**src/rtl/frac_div_pkg.sv**
```systemverilog
// frac_div_pkg
// Shared definitions for the fractional clock-enable scheduler:
//   state_t       - scheduler FSM states (IDLE, RUN, PEND)
//   W_DEF         - default width of the ratio fields
//   INIT_IN_DEF   - default DIV_IN loaded at reset
//   INIT_OUT_DEF  - default DIV_OUT loaded at reset
package frac_div_pkg;

   typedef enum logic [1:0] {
      IDLE = 2'd0,
      RUN  = 2'd1,
      PEND = 2'd2   // running with a new ratio waiting in the shadow
   } state_t;

   localparam int unsigned W_DEF        = 8;
   localparam int unsigned INIT_IN_DEF  = 3;
   localparam int unsigned INIT_OUT_DEF = 2;

endpackage

```
**src/rtl/frac_div_accum.sv**
```systemverilog
// frac_div_accum
// Phase accumulator and period counter of the fractional divider.
// Each evaluating cycle adds div_out to acc; when the sum reaches div_in an
// enable pulse is registered and div_in is subtracted. cnt counts the
// div_in cycles of one period and wraps to 0 on the last one.
// Ports:
//   clk, rst      - clock, synchronous active-high reset
//   eval          - 1 = evaluate this cycle; 0 = hold acc/cnt cleared
//   div_in        - input cycles per period
//   div_out       - enable pulses per period
//   wrap          - combinational: this cycle is the last of the period
//   en_out        - registered enable pulse
//   period_done   - registered end-of-period pulse
module frac_div_accum #(
   parameter int unsigned W = 8
) (
   input  logic         clk,
   input  logic         rst,
   input  logic         eval,
   input  logic [W-1:0] div_in,
   input  logic [W-1:0] div_out,
   output logic         wrap,
   output logic         en_out,
   output logic         period_done
);

   logic [W-1:0] acc;
   logic [W-1:0] cnt;
   logic [W:0]   sum;
   logic [W:0]   diff;
   logic         hit;
   logic [W-1:0] acc_nxt;

   always_comb begin
      sum     = {1'b0, acc} + {1'b0, div_out};
      diff    = sum - {1'b0, div_in};
      hit     = (sum >= {1'b0, div_in});
      acc_nxt = hit ? diff[W-1:0] : sum[W-1:0];
      wrap    = eval && (cnt == (div_in - W'(1)));
   end

   always_ff @(posedge clk) begin
      if (rst || !eval) begin
         acc         <= '0;
         cnt         <= '0;
         en_out      <= 1'b0;
         period_done <= 1'b0;
      end else begin
         en_out      <= hit;
         period_done <= wrap;
         // acc is forced to 0 at the wrap so a ratio swapped in from the
         // shadow always starts from a clean phase.
         if (wrap) begin
            acc <= '0;
            cnt <= '0;
         end else begin
            acc <= acc_nxt;
            cnt <= cnt + W'(1);
         end
      end
   end

endmodule

```
**src/rtl/frac_div_sched.sv**
```systemverilog
// frac_div_sched
// Fractional clock-enable scheduler: emits DIV_OUT one-cycle enable pulses
// spread evenly over every DIV_IN input cycles. A new ratio arrives over a
// valid/ready handshake; while running it is parked in a shadow register
// and applied at the next period boundary.
// Optional feature: define FRAC_DIV_CLKOUT_EN to add CLK_out, a divided
// clock that toggles on the edge after each EN_out pulse.
// Ports:
//   CLK_in       - the one clock (rising edge)
//   RST          - synchronous active-high reset
//   run          - level: 1 = generate enables, 0 = stop
//   cfg_valid    - new ratio offered
//   cfg_ready    - ratio can be accepted this cycle
//   cfg_in       - new DIV_IN
//   cfg_out      - new DIV_OUT
//   EN_out       - registered clock-enable pulse
//   period_done  - registered pulse on the last cycle of each period
//   cfg_err      - sticky flag for a rejected ratio
//   CLK_out      - divided clock (FRAC_DIV_CLKOUT_EN only)
module frac_div_sched
   import frac_div_pkg::*;
#(
   parameter int unsigned W        = W_DEF,
   parameter int unsigned INIT_IN  = INIT_IN_DEF,
   parameter int unsigned INIT_OUT = INIT_OUT_DEF
) (
   input  logic         CLK_in,
   input  logic         RST,
   input  logic         run,
   input  logic         cfg_valid,
   output logic         cfg_ready,
   input  logic [W-1:0] cfg_in,
   input  logic [W-1:0] cfg_out,
   output logic         EN_out,
   output logic         period_done,
   output logic         cfg_err
`ifdef FRAC_DIV_CLKOUT_EN
   ,
   output logic         CLK_out
`endif
);

   state_t       state;
   logic [W-1:0] div_in;
   logic [W-1:0] div_out;
   logic [W-1:0] sh_in;
   logic [W-1:0] sh_out;
   logic         shadow_vld;
   logic         eval;
   logic         wrap;
   logic         xfer;
   logic         ratio_ok;

   always_comb begin
      eval     = run && (state != IDLE);
      xfer     = cfg_valid && cfg_ready;
      ratio_ok = (cfg_in != '0) && (cfg_out != '0) && (cfg_out <= cfg_in);
   end

   always_ff @(posedge CLK_in) begin
      if (RST) begin
         state      <= IDLE;
         div_in     <= W'(INIT_IN);
         div_out    <= W'(INIT_OUT);
         sh_in      <= '0;
         sh_out     <= '0;
         shadow_vld <= 1'b0;
         cfg_err    <= 1'b0;
         cfg_ready  <= 1'b1;
      end else begin
         if (xfer)
            cfg_err <= !ratio_ok;

         unique case (state)
            IDLE: begin
               // A ratio offered directly in IDLE supersedes any shadow.
               if (xfer && ratio_ok) begin
                  div_in     <= cfg_in;
                  div_out    <= cfg_out;
                  shadow_vld <= 1'b0;
               end else if (run && shadow_vld) begin
                  div_in     <= sh_in;
                  div_out    <= sh_out;
                  shadow_vld <= 1'b0;
               end
               if (run)
                  state <= RUN;
               cfg_ready <= 1'b1;
            end

            RUN: begin
               if (xfer && ratio_ok) begin
                  sh_in      <= cfg_in;
                  sh_out     <= cfg_out;
                  shadow_vld <= 1'b1;
               end
               // Stopping with a ratio in flight keeps it in the shadow; it
               // is applied on the next IDLE->RUN edge.
               if (!run) begin
                  state     <= IDLE;
                  cfg_ready <= 1'b1;
               end else if (xfer && ratio_ok) begin
                  state     <= PEND;
                  cfg_ready <= 1'b0;
               end
            end

            PEND: begin
               if (!run) begin
                  state     <= IDLE;
                  cfg_ready <= 1'b1;
               end else if (wrap) begin
                  div_in     <= sh_in;
                  div_out    <= sh_out;
                  shadow_vld <= 1'b0;
                  state      <= RUN;
                  cfg_ready  <= 1'b1;
               end
            end

            default: begin
               state     <= IDLE;
               cfg_ready <= 1'b1;
            end
         endcase
      end
   end

   frac_div_accum #(
      .W (W)
   ) u_accum (
      .clk         (CLK_in),
      .rst         (RST),
      .eval        (eval),
      .div_in      (div_in),
      .div_out     (div_out),
      .wrap        (wrap),
      .en_out      (EN_out),
      .period_done (period_done)
   );

`ifdef FRAC_DIV_CLKOUT_EN
   always_ff @(posedge CLK_in) begin
      if (RST)
         CLK_out <= 1'b0;
      else if (EN_out)
         CLK_out <= ~CLK_out;
   end
`endif

endmodule

```
**config.mk**
```make
export PLATFORM = asap7
export DESIGN_NAME = frac_div_sched
export DESIGN_NICKNAME = d
export VERILOG_FILES = /design/src/rtl/frac_div_pkg.sv /design/src/rtl/frac_div_accum.sv /design/src/rtl/frac_div_sched.sv
export SDC_FILE = /design/constraint.sdc
export NUM_CORES = 1
export LEC_CHECK = 0
export BUFFER_PORTS_ARGS = -buffer_cell BUFx2_ASAP7_75t_R
export CORE_UTILIZATION = 50
export CORNER = BC
export CTS_BUF_LIST = BUFx4_ASAP7_75t_R BUFx8_ASAP7_75t_R
export DETAILED_ROUTE_END_ITERATION = 12
export PLACE_DENSITY = 0.69
export REMOVE_ABC_BUFFERS = 1
export SLEW_MARGIN = 10
export SYNTH_ARGS = -nofsm -noshare
export SYNTH_HDL_FRONTEND = slang
export SYNTH_HIERARCHICAL = 1
export SYNTH_MINIMUM_KEEP_SIZE = 0
export SYNTH_SLANG_ARGS = --single-unit
```
**constraint.sdc**
```tcl
# times in ps, capacitances in fF
create_clock -name CLK_in -period 390 [get_ports CLK_in]
set_clock_uncertainty 15 [all_clocks]
set_input_delay 58.5 -clock CLK_in [delete_from_list [all_inputs] [get_ports CLK_in]]
set_output_delay 58.5 -clock CLK_in [all_outputs]
set_load 0.5 [all_outputs]
```
## Yosys cells after proc, flatten, opt, wreduce, memory -nomap -nowiden

Cells that the tools add are included.

- Register bits after elaboration: 55
- Latch bits: 0
- Memory bits (writable): 0
- Bits in read-only memories: 0
- Output and inout bits: 4
- Word-level logic and storage cells: 78
- Memories kept: 0

- Add/sub/neg operators: 4
- Multipliers: 0
- Divide/modulo/power cells: 0
- $lt $le $gt $ge: 2
- Equal/unequal tests: 10
- Shifts and indexed selects: 0
- Mux-type cells: 28
- Bitwise logic cells: 0
- Reductions and logical operators: 22

Operators by type and width:

| cell | number |
|---|---|
| 8-bit 2-to-1 mux | 9 |
| 8-bit one-hot mux with 2 select lines | 2 |
| 8-bit nonzero test | 2 |
| 2-bit 2-to-1 mux | 5 |
| 8-bit by 8-bit adder with 9-bit output | 1 |
| 9-bit by 8-bit greater-or-equal comparator with 1-bit output | 1 |
| 1-bit 2-to-1 mux | 9 |
| 8-bit by 1-bit adder with 8-bit output, second input constant | 1 |
| 8-bit equality test | 1 |
| 8-bit <= comparator | 1 |
| 8-bit by 1-bit subtractor with 8-bit output, second input constant | 1 |
| 8-bit subtractor | 1 |
| 1-bit logical AND | 7 |
| 2-bit inequality test, second input constant | 3 |
| 3-bit inequality test, second input constant | 2 |
| 2-bit one-hot mux with 3 select lines | 1 |
| 5-bit AND reduction | 1 |
| 2-bit AND reduction | 2 |
| 4-bit AND reduction | 1 |
| 2-bit nonzero test | 2 |
| 3-bit by 2-bit inequality test with 1-bit output, second input constant | 1 |
| 1-bit one-hot mux with 3 select lines | 1 |
| 3-bit AND reduction | 1 |
| 3-bit nonzero test | 1 |
| 8 further kinds | 9 |

## Longest topological paths before layout

Gate-level depths: netlist of the first run.

- Word-level depth: 7
- Depth in mapped cells: 15

## By module

Netlist of the first run, hierarchy kept.

By module, submodules not included:

| module | times used | cells each | area an instance (um^2) | seq. area each (um^2) |
|---|---|---|---|---|
| frac_div_sched | 1 | 343 | 41.509 | 10.789 |
| frac_div_accum | 1 | 223 | 26.623 | 5.249 |

## Least setup slack after synthesis of the first run

OpenSTA, ideal clock, no wires.

- Path kind: reg-to-reg
- Start: register div_out[0]
- End: register u_accum.acc[6]
- Setup time: 15.2 ps
- Data arrival time: 320.1 ps
- Setup slack: 39.8 ps
- Cell stages (with the launch flop): 15
- Cells stage by stage: DFFHQNx1 INVx1 AND2x2 FAx1 FAx1 INVx1 FAx1 INVx1 FAx1 MAJx2 MAJx2 XNOR2x2 OA21x2 AOI21x1 AO31x2

- Word-level cells in the longest chain between the ends: 3
- Elaborated cells between the ends (all ways): 4

Ends and longest elaborated chain:

| element | RTL line | source |
|---|---|---|
| from (decl) | frac_div_sched.sv:45 | `logic [W-1:0] div_out;` |
| from (signal assigned) | frac_div_sched.sv:64 | `div_out <= W'(INIT_OUT);` |
| from (signal assigned) | frac_div_sched.sv:79 | `div_out <= cfg_out;` |
| from (signal assigned) | frac_div_sched.sv:83 | `div_out <= sh_out;` |
| 8-bit by 8-bit adder with 9-bit output * | frac_div_accum.sv:35 | `sum = {1'b0, acc} + {1'b0, div_out};` |
| 8-bit subtractor / 9-bit by 8-bit greater-or-equal comparator with 1-bit output (equally long branches) | frac_div_accum.sv:36, frac_div_accum.sv:37 |  |
| 8-bit 2-to-1 mux * | frac_div_accum.sv:38 | `acc_nxt = hit ? diff[W-1:0] : sum[W-1:0];` |
| to (signal assigned) | frac_div_accum.sv:57 | `acc <= acc_nxt;` |
| to (decl) | frac_div_accum.sv:27 | `logic [W-1:0] acc;` |

Mark *: on every way between the ends. The rest lies on a longest branch, timed or not.
A chain may end at the register's enable or synchronous reset.

## Final worst setup path of the first run

- Start: register div_in[2]
- End: register div_out[7]

- Word-level cells in the longest chain between the ends: 5

Ends and longest elaborated chain:

| element | RTL line | source |
|---|---|---|
| from (decl) | frac_div_sched.sv:44 | `logic [W-1:0] div_in;` |
| from (signal assigned) | frac_div_sched.sv:63 | `div_in <= W'(INIT_IN);` |
| from (signal assigned) | frac_div_sched.sv:78 | `div_in <= cfg_in;` |
| from (signal assigned) | frac_div_sched.sv:82 | `div_in <= sh_in;` |
| 8-bit by 1-bit subtractor with 8-bit output | frac_div_accum.sv:39 | `wrap = eval && (cnt == (div_in - W'(1)));` |
| 8-bit equality test | frac_div_accum.sv:39 |  |
| 1-bit logical AND | frac_div_accum.sv:39 |  |
| named net wrap | frac_div_sched.sv:50 | `logic wrap;` |
| 2-bit by 1-bit inequality test with 1-bit output (no line) | -- |  |
| 4-bit AND reduction (no line) | -- |  |

The timed path passes the listed nets, and every way through them passes these cells.

==> summary.md, run 1 <==
| Metric | Value |
|---|---|
| Status | `finished, final reports clean` |
| Main synth FF type | `DFFHQNx1` |
| Net Sw Frac | `between 30 and 40%` |
| Die Wd | `13.7 µm` |
| Register area share after synthesis | `a little under a quarter` |
| Crit path time final | `368 ps` |
| Largest family of logic cells by synthesized area | `compound AO/OA/AOI/OAI gates` |
| IO Port Bufs | `23` |
| Core box area | `132 µm²` |
| Post-DRT Antenna Nets | `0` |
| First-pass detailed-route iteration total | `4` |
| Lkg Pwr | `around 0.045 µW` |
| WS Path Type | `reg -> reg` |
| Pwr per Cell Area | `around 9100 nW/µm²` |
| Yosys reg bits | `55` |
| Die area | `187 µm²` |
| Hold Vio Cnt, Final | `0` |
| RD Place Congestion | `0.514` |
| CTS tree | `done` |
| Warnings from Yosys | `33` |
| M2 Wirelength | `between 500 and 600 µm` |
| Final #Nets | `a little under 600` |
| M3 WL | `slightly below 700 µm` |
| H-tree Lvls | `2` |
| CTS max path bufs | `2` |
| Worst-path clk slew | `about 22 ps` |
| CP required | `about 410 ps` |
| Post_cts resized | `0` |
| Layout area overhead | `3.32%` |
| Compound-Gate Fraction of Synth Area | `30.5%` |
| Clock Tree Root | `BUFx4` |
| Clock share of power | `about 19%` |
| CTS Buf Count | `5` |
| Worst Path Arrival | `between 300 and 400 ps` |
| Internal Power | `408 µW` |
| Total routed wirelength | `1.34 mm` |
| DR vias/cell | `7.63` |
| Adder-cell share of the synthesized area | `3.32%` |
| Initial core utilization | `between 50% and 60%` |
| HP Class | `in -> reg` |
| Max Used Layer | `M5` |
| Vias | `~5000` |
| Initial DRC Count | `roughly 160` |
| DP HPWL | `about 960 µm` |
| Global-route wire length before repair | `about 2.2 mm` |
| Share of synthesized registers carrying an async set or reset | `0%` |
| M4 WL | `around 110 µm` |
| Largest net degree at the start of global routing | `39` |
| Fmax | `2720 MHz` |
| Period utilisation layout | `between 90% and 100%` |
| Worst-Margin Slew | `178 ps` |
| Hold slack | `between 10 and 15 ps` |
| CP Launch Type | `flop` |
| WL per Instance | `2.04 µm` |
| Share of cells above drive strength 1 | `between 30% and 40%` |
| Max VDD drop | `~0.0032 V` |
| # DRC | `0` |
| Slew HR | `between 40% and 50%` |
| Setup crit end kind | `flop` |
| Post-synthesis simple-gate area fraction | `about a quarter` |
| Clock Latency Late Sink | `around 46 ps` |
| Synth cell types | `between 40 and 50` |
| Tot GR Track Use | `a little under a tenth` |
| RSZ-0062 raised after global routing | `false` |
| Sequential share of power | `between 30% and 40%` |
| Post-Syn Area | `around 68 µm²` |
| CTS sink cnt | `55` |
| Gr ovfl total | `0` |
| N_diodes | `0` |
| Xor-xnor portion of the synthesized cell area | `around 7.3%` |
| Final slew viol count | `0` |
| Cts-stage hold buffer count | `0` |
| Post-route cell area | `a little over 70 µm²` |
| Cells after synthesis | `between 500 and 600` |
| Number of global-route vias before repair | `4646` |
| Core Rows | `42` |
| Post-layout util | `53.5%` |
| Placed instance area | `between 60 and 70 µm²` |
| I/O Pins | `24` |
| Final setup vio count | `0` |
| Die height | `between 10 and 15 µm` |
| # Post-CTS Setup Buffers | `0` |
| NetSw | `231 µW` |
| Synthesized area per cell | `~0.12 µm²` |
| Setup TNS | `0 ps` |
| Crit-path max FO | `14` |
| Max cap viols | `0` |
| Gate power share | `44.1%` |
cell usage after synthesis (11+ instances only):
cell type   n  area, µm²
OA21x2     14       1.43
AND3x1     36       3.15
AOI22x1    19       2.77
INVx1      80       3.50
XOR2x2     17       2.73
BUFx2      20       1.46
OA211x2    37       4.32
OR4x1      22       2.25
XNOR2x2    13       2.08
NOR2x1     33       2.89
NAND2x1    37       3.24
AO221x1    11       1.60
DFFHQNx1   55       16.0
AO21x1     44       3.85
MAJx2      11       1.44
AND2x2     13       1.14
metrics by stage:
stage | total power, µW | worst slack [ps] | std cells
after global placement | 526 | 26.3 | 646
after global routing | 660 | 9.28 | 654
after detailed placement | 529 | 23.3 | 646
after floorplan | 491 | 17.4 | 529
final | 639 | 22.4 | 654
after CTS | 642 | 24.6 | 654
cell usage in the layout (no fill, tap or decap), types with 6 or more instances in the layout:
master / synthesis / routed
AOI22x1: 19 / 19
NAND2x1: 37 / 37
AND2x2: 13 / 13
AO221x2: 6 / 6
OR2x2: 6 / 6
XNOR2x2: 13 / 13
OA21x2: 14 / 14
BUFx3: 4 / 9
OAI21x1: 9 / 9
AND3x1: 36 / 36
MAJx2: 11 / 11
OR4x1: 22 / 22
INVx1: 80 / 80
NOR2x1: 33 / 33
AO21x1: 44 / 44
AO221x1: 11 / 11
OR3x1: 9 / 9
BUFx2: 20 / 23
XOR2x2: 17 / 17
OA211x2: 37 / 37
DFFHQNx1: 55 / 55
OR5x1: 7 / 7
registers in the layout, summed over array words and instances (netlist names):
signal / cells
state: 2
shadow_vld: 1
u_accum/period_done: 1
u_accum/acc: 8
sh_in: 8
sh_out: 8
cfg_err: 1
u_accum/en_out: 1
div_in: 8
cfg_ready: 1
u_accum/cnt: 8
div_out: 8
layout make-up:
| cell class | count | area (µm²) |
|---|---|---|
| flip-flops and latches | 55 | 16.0 |
| fillers | 724 | 61.3 |
| clock inverters | 2 | 0.131 |
| repair buffers | 33 | 2.61 |
| well taps | 84 | 2.45 |
| multi-input cells | 391 | 44.8 |
| inverters | 83 | 3.72 |
| clock buffers | 6 | 0.685 |
final timing paths:
kind / cells after the start / slack, ps / endpoint / from
max: 11 / 22 / div_out[7] / div_in[2]
min: 2 / 13 / div_in[0] / RST
max reg2reg: 11 / 22 / div_out[7] / div_in[2]
min reg2reg: 2 / 36 / u_accum/cnt[2] / u_accum/cnt[2]
cell families after synthesis:
| kind of cell | Yosys count |
|---|---|
| AOI/OAI and AO/OA | 168 |
| and+or+nand+nor | 177 |
| xor gates and xnor gates | 31 |
| adders and majority gates | 15 |
| buffers and inverters | 120 |
| DFF | 55 |
power by group through the flow:
stage	clock network (µW)	registers (µW)	logic (µW)
6_report	118	239	282
5_1_grt	126	240	294
4_1_cts	121	239	282
3_5_place_dp	0	248	281
3_3_place_gp	0	248	278
2_1_floorplan	0	249	243
critical path, cell delays in order (launching register included):
cell and delay [ps]:
DFFHQNx1 43, INVx1 20, OR3x1 30, OR2x2 23, OA21x2 20, OAI21x1 9
AND5x1 30, OA211x2 31, AOI21x1 10, AO21x1 43, NOR3x1 42, AO221x2 38
per-layer routing:
| metal | vias to the layer above | track usage [%] |
|---|---|---|
| M7 | - | 0 |
| M6 | 0 | 0 |
| M5 | 0 | 1.89 |
| M4 | 16 | 2.24 |
| M3 | 240 | 19.1 |
| M2 | 2740 | 20.4 |
| M1 | 1997 | - |
Power figures use the tool's default switching activity.
==> inputs of run 2 (changes only) <==
- ABC_AREA: default -> 1
==> run 2 against run 1 <==
Net effect: fmax is 7.7% higher; clock-buffer cell count is 1 lower; non-clock buffer count is 3 lower; sequential share of layout area is 1.2 points lower; flip-flop and latch count stayed put; routed wire length is 17% lower; first-iteration DRC count is 44% lower; global-route usage is 1.6 points lower; largest cell class unchanged.
==> summary.md, run 2 <==
| Metric | Value |
|---|---|
| Worst Path Arrival | `367 ps (-23 ps)` |
| Tot GR Track Use | `7.41% (-1.6 points)` |
| Dpl cells | `728 (+13%)` |
| Most common cell on crit path | `INVx1` |
| Hold Vio Cnt, Final | `0 (unchanged)` |
| Leading area contributor after synthesis | `DFFHQNx1` |
| WL per Instance | `1.51 µm (-26%)` |
| CTS tree | `done` |
| N_diodes | `0 (unchanged)` |
| Synth top area share | `22.7% (-0.85 points)` |
| RSZ-0062 raised after global routing | `false` |
| Core box area | `137 µm² (+4.3%)` |
| Pwr per Cell Area | `10400 nW/µm² (+15%)` |
| # Post-CTS Setup Buffers | `0 (unchanged)` |
| Vias | `4561 (-8.7%)` |
| Hold_sp | `RST` |
| CP Launch Type | `flop` |
| Most common cell after layout, fill and taps aside | `INVx1` |
| DP HPWL | `909 µm (-5.5%)` |
| Fin cells | `735 (+12%)` |
| Final #Nets | `673 (+13%)` |
| Reg2Reg Depth | `17 (+6)` |
| Final slew viol count | `0 (unchanged)` |
| I/O Pins | `24 (unchanged)` |
| IO Port Bufs | `23 (unchanged)` |
| Largest net degree at the start of global routing | `46 (+18%)` |
| Gr ovfl total | `0 (unchanged)` |
| FF-to-FF Start | `div_in[1]` |
| Worst-path cell chain | `INVx1 > INVx1 > AND3x1 > NAND2x1 > XOR2x2 > NAND2x1 > NAND3x1 > NOR3x1 > AND2x2 > INVx1 > AND3x1 > INVx1 > OAI21x1 > NOR2x2 > BUFx3 > NOR2x1 > AND2x2` |
| Worst Path Buf+Inv | `5 (+4)` |
| Setup crit end kind | `flop` |
| Post-Syn Area | `70.7 µm² (+3.7%)` |
| Crit path time final | `341 ps (-26.2 ps)` |
| Period utilisation layout | `87.5% (-6.7 points)` |
| First-pass detailed-route iteration total | `3 (-1)` |
| Synth area leaders | `DFFHQNx1 (23%), NOR2x1 (11%), NAND2x1 (11%)` |
| Worst Hold Path Cells | `2 (unchanged)` |
| Die height | `13.9 µm (+1.6%)` |
| CTS Buf Count | `5 (unchanged)` |
| CTS max path bufs | `2 (unchanged)` |
| Delay-heaviest family, CP | `simple AND/OR/NAND/NOR gates` |
| Clock Latency Late Sink | `46 ps (about the same)` |
| Total power | `775 µW (+21%)` |
| Lkg Pwr | `0.0465 µW (+2.6%)` |
| Synth top cells by count | `INVx1 (108), NOR2x1 (89), NAND2x1 (87), OAI21x1 (57), DFFHQNx1 (55)` |
| Post-layout util | `54.1% (+0.66 points)` |
| Core Rows | `43 (+2.4%)` |
| Global-route wire length before repair | `1.92 mm (-11%)` |
| Cells after synthesis | `639 (+13%)` |
| Fmax | `2930 MHz (+7.7%)` |
| Final setup vio count | `0 (unchanged)` |
| Top-count cell post-synth | `INVx1` |
| Clock Tree Root | `BUFx4` |
| Layout area overhead | `5.16%` |
| Share of synthesized registers carrying an async set or reset | `0% (unchanged)` |
| WS Path Type | `reg -> reg` |
| CTS sink cnt | `55 (unchanged)` |
| H-tree Lvls | `2 (unchanged)` |
| Post-route setup slack | `48.6 ps (+26.2 ps)` |
| Warnings from Yosys | `33 (unchanged)` |
| Number of global-route vias before repair | `4415 (-5.0%)` |
| HP Class | `in -> reg` |
| # DRC | `0 (unchanged)` |
| Setup TNS | `0 ps (unchanged)` |
| Die Wd | `13.9 µm (+1.6%)` |
| Max cap viols | `0 (unchanged)` |
| Setup WS pre-CTS | `44.7 ps (+21.5 ps)` |
| Initial core utilization | `51.5% (-0.28 points)` |
| Worst-Margin Slew | `114 ps (-64.3 ps)` |
| Levels on crit path | `17 (+6)` |
| Initial DRC Count | `91 (-44%)` |
| CP required | `416 ps (+3 ps)` |
| RD Place Congestion | `0.520 (+1.1%)` |
| Critical path launch point | `div_in[1]` |
| Status | `finished, final reports clean` |
| Most frequent cells in the layout | `INVx1 (108), NOR2x1 (89), NAND2x1 (87)` |
| Synthesized area per cell | `0.111 µm² (-8.1%)` |
| Main synth FF type | `DFFHQNx1` |
| DR vias/cell | `6.21 (-19%)` |
| Share of cells above drive strength 1 | `17.3% (-14 points)` |
| Fill cell count | `744 (+2.8%)` |
| Total routed wirelength | `1.11 mm (-17%)` |
| Critical Path Slowest Stage Cell | `DFFHQNx1` |
| Post-DRT Antenna Nets | `0 (unchanged)` |
| CP peak stage delay | `39 ps (-5 ps)` |
| Register area | `16.0 µm² (unchanged)` |
| Register area share after synthesis | `22.7% (-0.85 points)` |
| Post_cts resized | `0 (unchanged)` |
| Cts-stage hold buffer count | `0 (unchanged)` |
| Footprint of the multi-input gates | `47.3 µm² (+5.7%)` |
| Slew HR | `64.5% (+20 points)` |
| Worst-path clk slew | `24 ps (+2 ps)` |
| Crit-path max FO | `16 (+2)` |
| Max VDD drop | `0.00351 V (+11%)` |
| Synth cell types | `32 (-33%)` |
| Die area | `193 µm² (+3.2%)` |
| Yosys reg bits | `55 (unchanged)` |
[run 2: cell count changes in the layout (fill, tap and decap cells not counted), sizes merged, moves of 10 or more]
cell / before / now
AO21: 44 / 21
AO221: 17 / 0
AOI21: 5 / 47
AOI22: 19 / 1
INV: 85 / 116
MAJ: 11 / 1
NAND2: 38 / 88
NAND3: 1 / 24
NOR2: 35 / 91
OA211: 37 / 2
OAI21: 9 / 57
OR3: 10 / 0
OR4: 22 / 1
[run 2: area by class of cell]
| class | instances | share of cell area [%] |
|---|---|---|
| Inverter | 115 | 7.00 |
| Tap cell | 86 | 3.37 |
| Clock buffer | 5 | 0.687 |
| Multi-Input combinational cell | 442 | 63.6 |
| Timing Repair Buffer | 30 | 3.16 |
| Sequential cell | 55 | 21.6 |
| Clock inverter | 2 | 0.549 |
[run 2: path summary, 6_finish.rpt]
kind,slack [ps],end
hold reg to reg,29,cfg_ready
setup / recovery,49,shadow_vld
setup reg to reg,49,shadow_vld
hold / removal,10,state[0]
[run 2: report_power, final]
part           switching (µW)  leakage, µW  total (µW)  internal [µW]
Combinational             261       0.0371         417            156
Sequential               8.15      0.00889         246            238
Clock                    75.9     0.000540         111           35.5
[run 2: routing by layer]
metal  track usage (%)  routed length [µm]
M2                16.4                 459
M7                   0                   0
M4                1.76                  50
M6                   0                   0
M5                1.63                  16
M3                16.0                 581
[run 2: cell families (layout without fill, tap and decap cells)]
kind of cell / after synthesis / count (layout) / synth area share, %
adder cells (fa/ha/maj): 5 / 5 / 1.34
AO/OA/AOI/OAI: 150 / 150 / 23.7
buffers and inverters: 142 / 152 / 10.4
XOR/XNOR: 32 / 32 / 7.34
flip-flops: 55 / 55 / 22.7
AND/OR/NAND/NOR: 255 / 255 / 34.6
[run 2: metrics by stage]
stage               cell area [µm²]  hold slack, ps
finish                         74.3            10.3
global route                   74.3            9.59
CTS                            74.3            9.53
detailed placement             73.4            28.7
global placement               73.4            28.2
floorplan                      68.5            27.1
==> inputs of run 3 (changes only) <==
- BUFFER_PORTS_ARGS: -buffer_cell BUFx2_ASAP7_75t_R -> default
- CTS_BUF_LIST: BUFx4_ASAP7_75t_R BUFx8_ASAP7_75t_R -> BUFx8_ASAP7_75t_R
- DONT_BUFFER_PORTS: default -> 1
- PLACE_DENSITY: 0.69 -> 0.68
==> run 3 against run 2 <==
Net effect: sequential share of layout area rose by 0.34 points; critical path depth did not move; via count is 0.90% lower; routed wire length about the same; non-clock buffer count fell by 23; register-to-register slack better by 3 ps; sequential power about the same; clock power grew 41%; final area is 1.6% lower; worst hold slack got worse by 8.5 ps.
==> summary.md, run 3 (synthesized netlist as in run 2, its figures left out) <==
| Metric | Value |
|---|---|
| # DRC | `0 (unchanged)` |
| Initial DRC Count | `74 (-19%)` |
| First-pass detailed-route iteration total | `3 (unchanged)` |
| Die area | `193 µm² (unchanged)` |
| Initial core utilization | `51.5% (unchanged)` |
| Fin cells | `713 (-3.0%)` |
| Clock share of power | `19.4% (+5.0 points)` |
| M2 Wirelength | `458 µm (-0.22%)` |
| WS Path Type | `reg -> reg` |
| Clock Latency Late Sink | `40 ps (-6 ps)` |
| CTS tree | `done` |
| Setup crit end kind | `flop` |
| Vias | `4520 (-0.90%)` |
| Core Rows | `43 (unchanged)` |
| CTS Buf Count | `5 (unchanged)` |
| N_diodes | `0 (unchanged)` |
| Hold slack | `1.84 ps (-8.47 ps)` |
| Most common cell after layout, fill and taps aside | `INVx1` |
| M4 WL | `53 µm (+6.0%)` |
| Worst-Margin Slew | `117 ps (+3.77 ps)` |
| DP HPWL | `912 µm (+0.35%)` |
| Register area | `16.0 µm² (unchanged)` |
| Final slew viol count | `0 (unchanged)` |
| Die Wd | `13.9 µm (unchanged)` |
| Final setup vio count | `0 (unchanged)` |
| RSZ-0062 raised after global routing | `false` |
| Total power | `809 µW (+4.3%)` |
| Hold Vio Cnt, Final | `0 (unchanged)` |
| Gr ovfl total | `0 (unchanged)` |
| M3 WL | `574 µm (-1.2%)` |
| Max VDD drop | `0.00401 V (+14%)` |
| HP Class | `in -> reg` |
| Post_cts resized | `0 (unchanged)` |
| CP required | `409 ps (-7 ps)` |
| Fmax | `2960 MHz (+0.94%)` |
| Crit-path max FO | `17 (+1)` |
| Footprint of the multi-input gates | `47.3 µm² (unchanged)` |
| Internal Power | `467 µW (+8.6%)` |
| Status | `finished, final reports clean` |
| Tot GR Track Use | `7.40% (-0.016 points)` |
| IO Port Bufs | `0 (-100%)` |
| Worst-path clk slew | `16 ps (-8 ps)` |
| Number of global-route vias before repair | `4345 (-1.6%)` |
| Pwr per Cell Area | `11100 nW/µm² (+6.0%)` |
| Share of cells above drive strength 1 | `14.4% (-2.9 points)` |
| Gate power share | `49.9% (-3.9 points)` |
| Global-route wire length before repair | `1.90 mm (-1.4%)` |
| Die height | `13.9 µm (unchanged)` |
| Cts-stage hold buffer count | `1 (+1)` |
| DR vias/cell | `6.34 (+2.2%)` |
| Total routed wirelength | `1.11 mm (about the same)` |
| RD Place Congestion | `0.530 (+2.0%)` |
| Dpl cells | `704 (-3.3%)` |
| Largest net degree at the start of global routing | `36 (-22%)` |
| Lkg Pwr | `0.0458 µW (-1.5%)` |
| NetSw | `341 µW (-1.0%)` |
| Max cap viols | `0 (unchanged)` |
| Most frequent cells in the layout | `INVx1 (108), NOR2x1 (89), NAND2x1 (87)` |
| Final #Nets | `650 (-3.4%)` |
| Core box area | `137 µm² (unchanged)` |
| H-tree Lvls | `2 (unchanged)` |
| Layout area overhead | `3.51%` |
| Sequential share of power | `30.6% (-1.2 points)` |
| Setup TNS | `0 ps (unchanged)` |
| Net Sw Frac | `42.2% (-2.3 points)` |
| Worst Path Arrival | `357 ps (-10 ps)` |
| CTS sink cnt | `55 (unchanged)` |
| WL per Instance | `1.56 µm (+3.2%)` |
| Clock Tree Root | `BUFx8` |
| Post-DRT Antenna Nets | `0 (unchanged)` |
| I/O Pins | `24 (unchanged)` |
| Period utilisation layout | `86.7% (-0.81 points)` |
| # Post-CTS Setup Buffers | `0 (unchanged)` |
| Crit path time final | `338 ps (-3.18 ps)` |
| CTS max path bufs | `2 (unchanged)` |
| CP Launch Type | `flop` |
| Fill cell count | `735 (-1.2%)` |
| Slew HR | `63.3% (-1.2 points)` |
[run 3: critical path, cell delays in order, from the launching register on]
cell and delay, ps:
DFFHQNx1 37, INVx1 18, INVx1 16, AND3x1 28
NAND2x1 13, XOR2x2 28, NAND2x1 9, NAND3x1 14
NOR3x1 18, AND2x2 20, INVx1 8, AND3x1 18
INVx1 8, OAI21x1 10, NOR2x2 14, BUFx3 30
NOR2x1 11, AND2x2 16
[run 3: power groups by stage]
stage	logic [µW]	registers [µW]	clock network (µW)
floorplan	377	255	0
global placement	401	255	0
detailed placement	405	255	0
CTS	406	248	160
global route	424	248	166
finish	404	248	157
[run 3: worst paths after layout]
path                   from          to  slack, ps  cells after the start
setup / recovery  div_in[1]  shadow_vld         52                     17
hold / removal          RST   div_in[0]          2                      2
setup reg to reg  div_in[1]  shadow_vld         52                     17
hold reg to reg   cfg_ready   cfg_ready         29                      3
[run 3: area by class of cell]
cell class                 instances  share of cell area (%)
clock buffer                       6                    1.44
tap                               86                    3.43
multi-input combinational        442                    64.7
inverter                         115                    7.12
sequential                        55                    21.9
clock inverter                     2                   0.618
timing repair buffer               7                   0.817
[run 3: routing by layer]
layer	vias up	part of all wire, %	GRT usage, %
M1	1959	-	-
M2	2436	41	16.2
M3	111	52	15.8
M4	14	4.8	1.83
M5	0	2.1	1.90
M6	0	0	0
M7	-	0	0
[run 3: metrics by stage]
stage | setup WS (ps) | utilization, % | cell area [µm²]
after floorplan | -48.4 | - | 68.5
after global routing | 34.2 | 53.3 | 73.1
after CTS | 49.7 | 53.3 | 73.1
final | 51.8 | 53.3 | 73.1
after detailed placement | 45.3 | 52.1 | 71.6
after global placement | 50.9 | 52.1 | 71.6
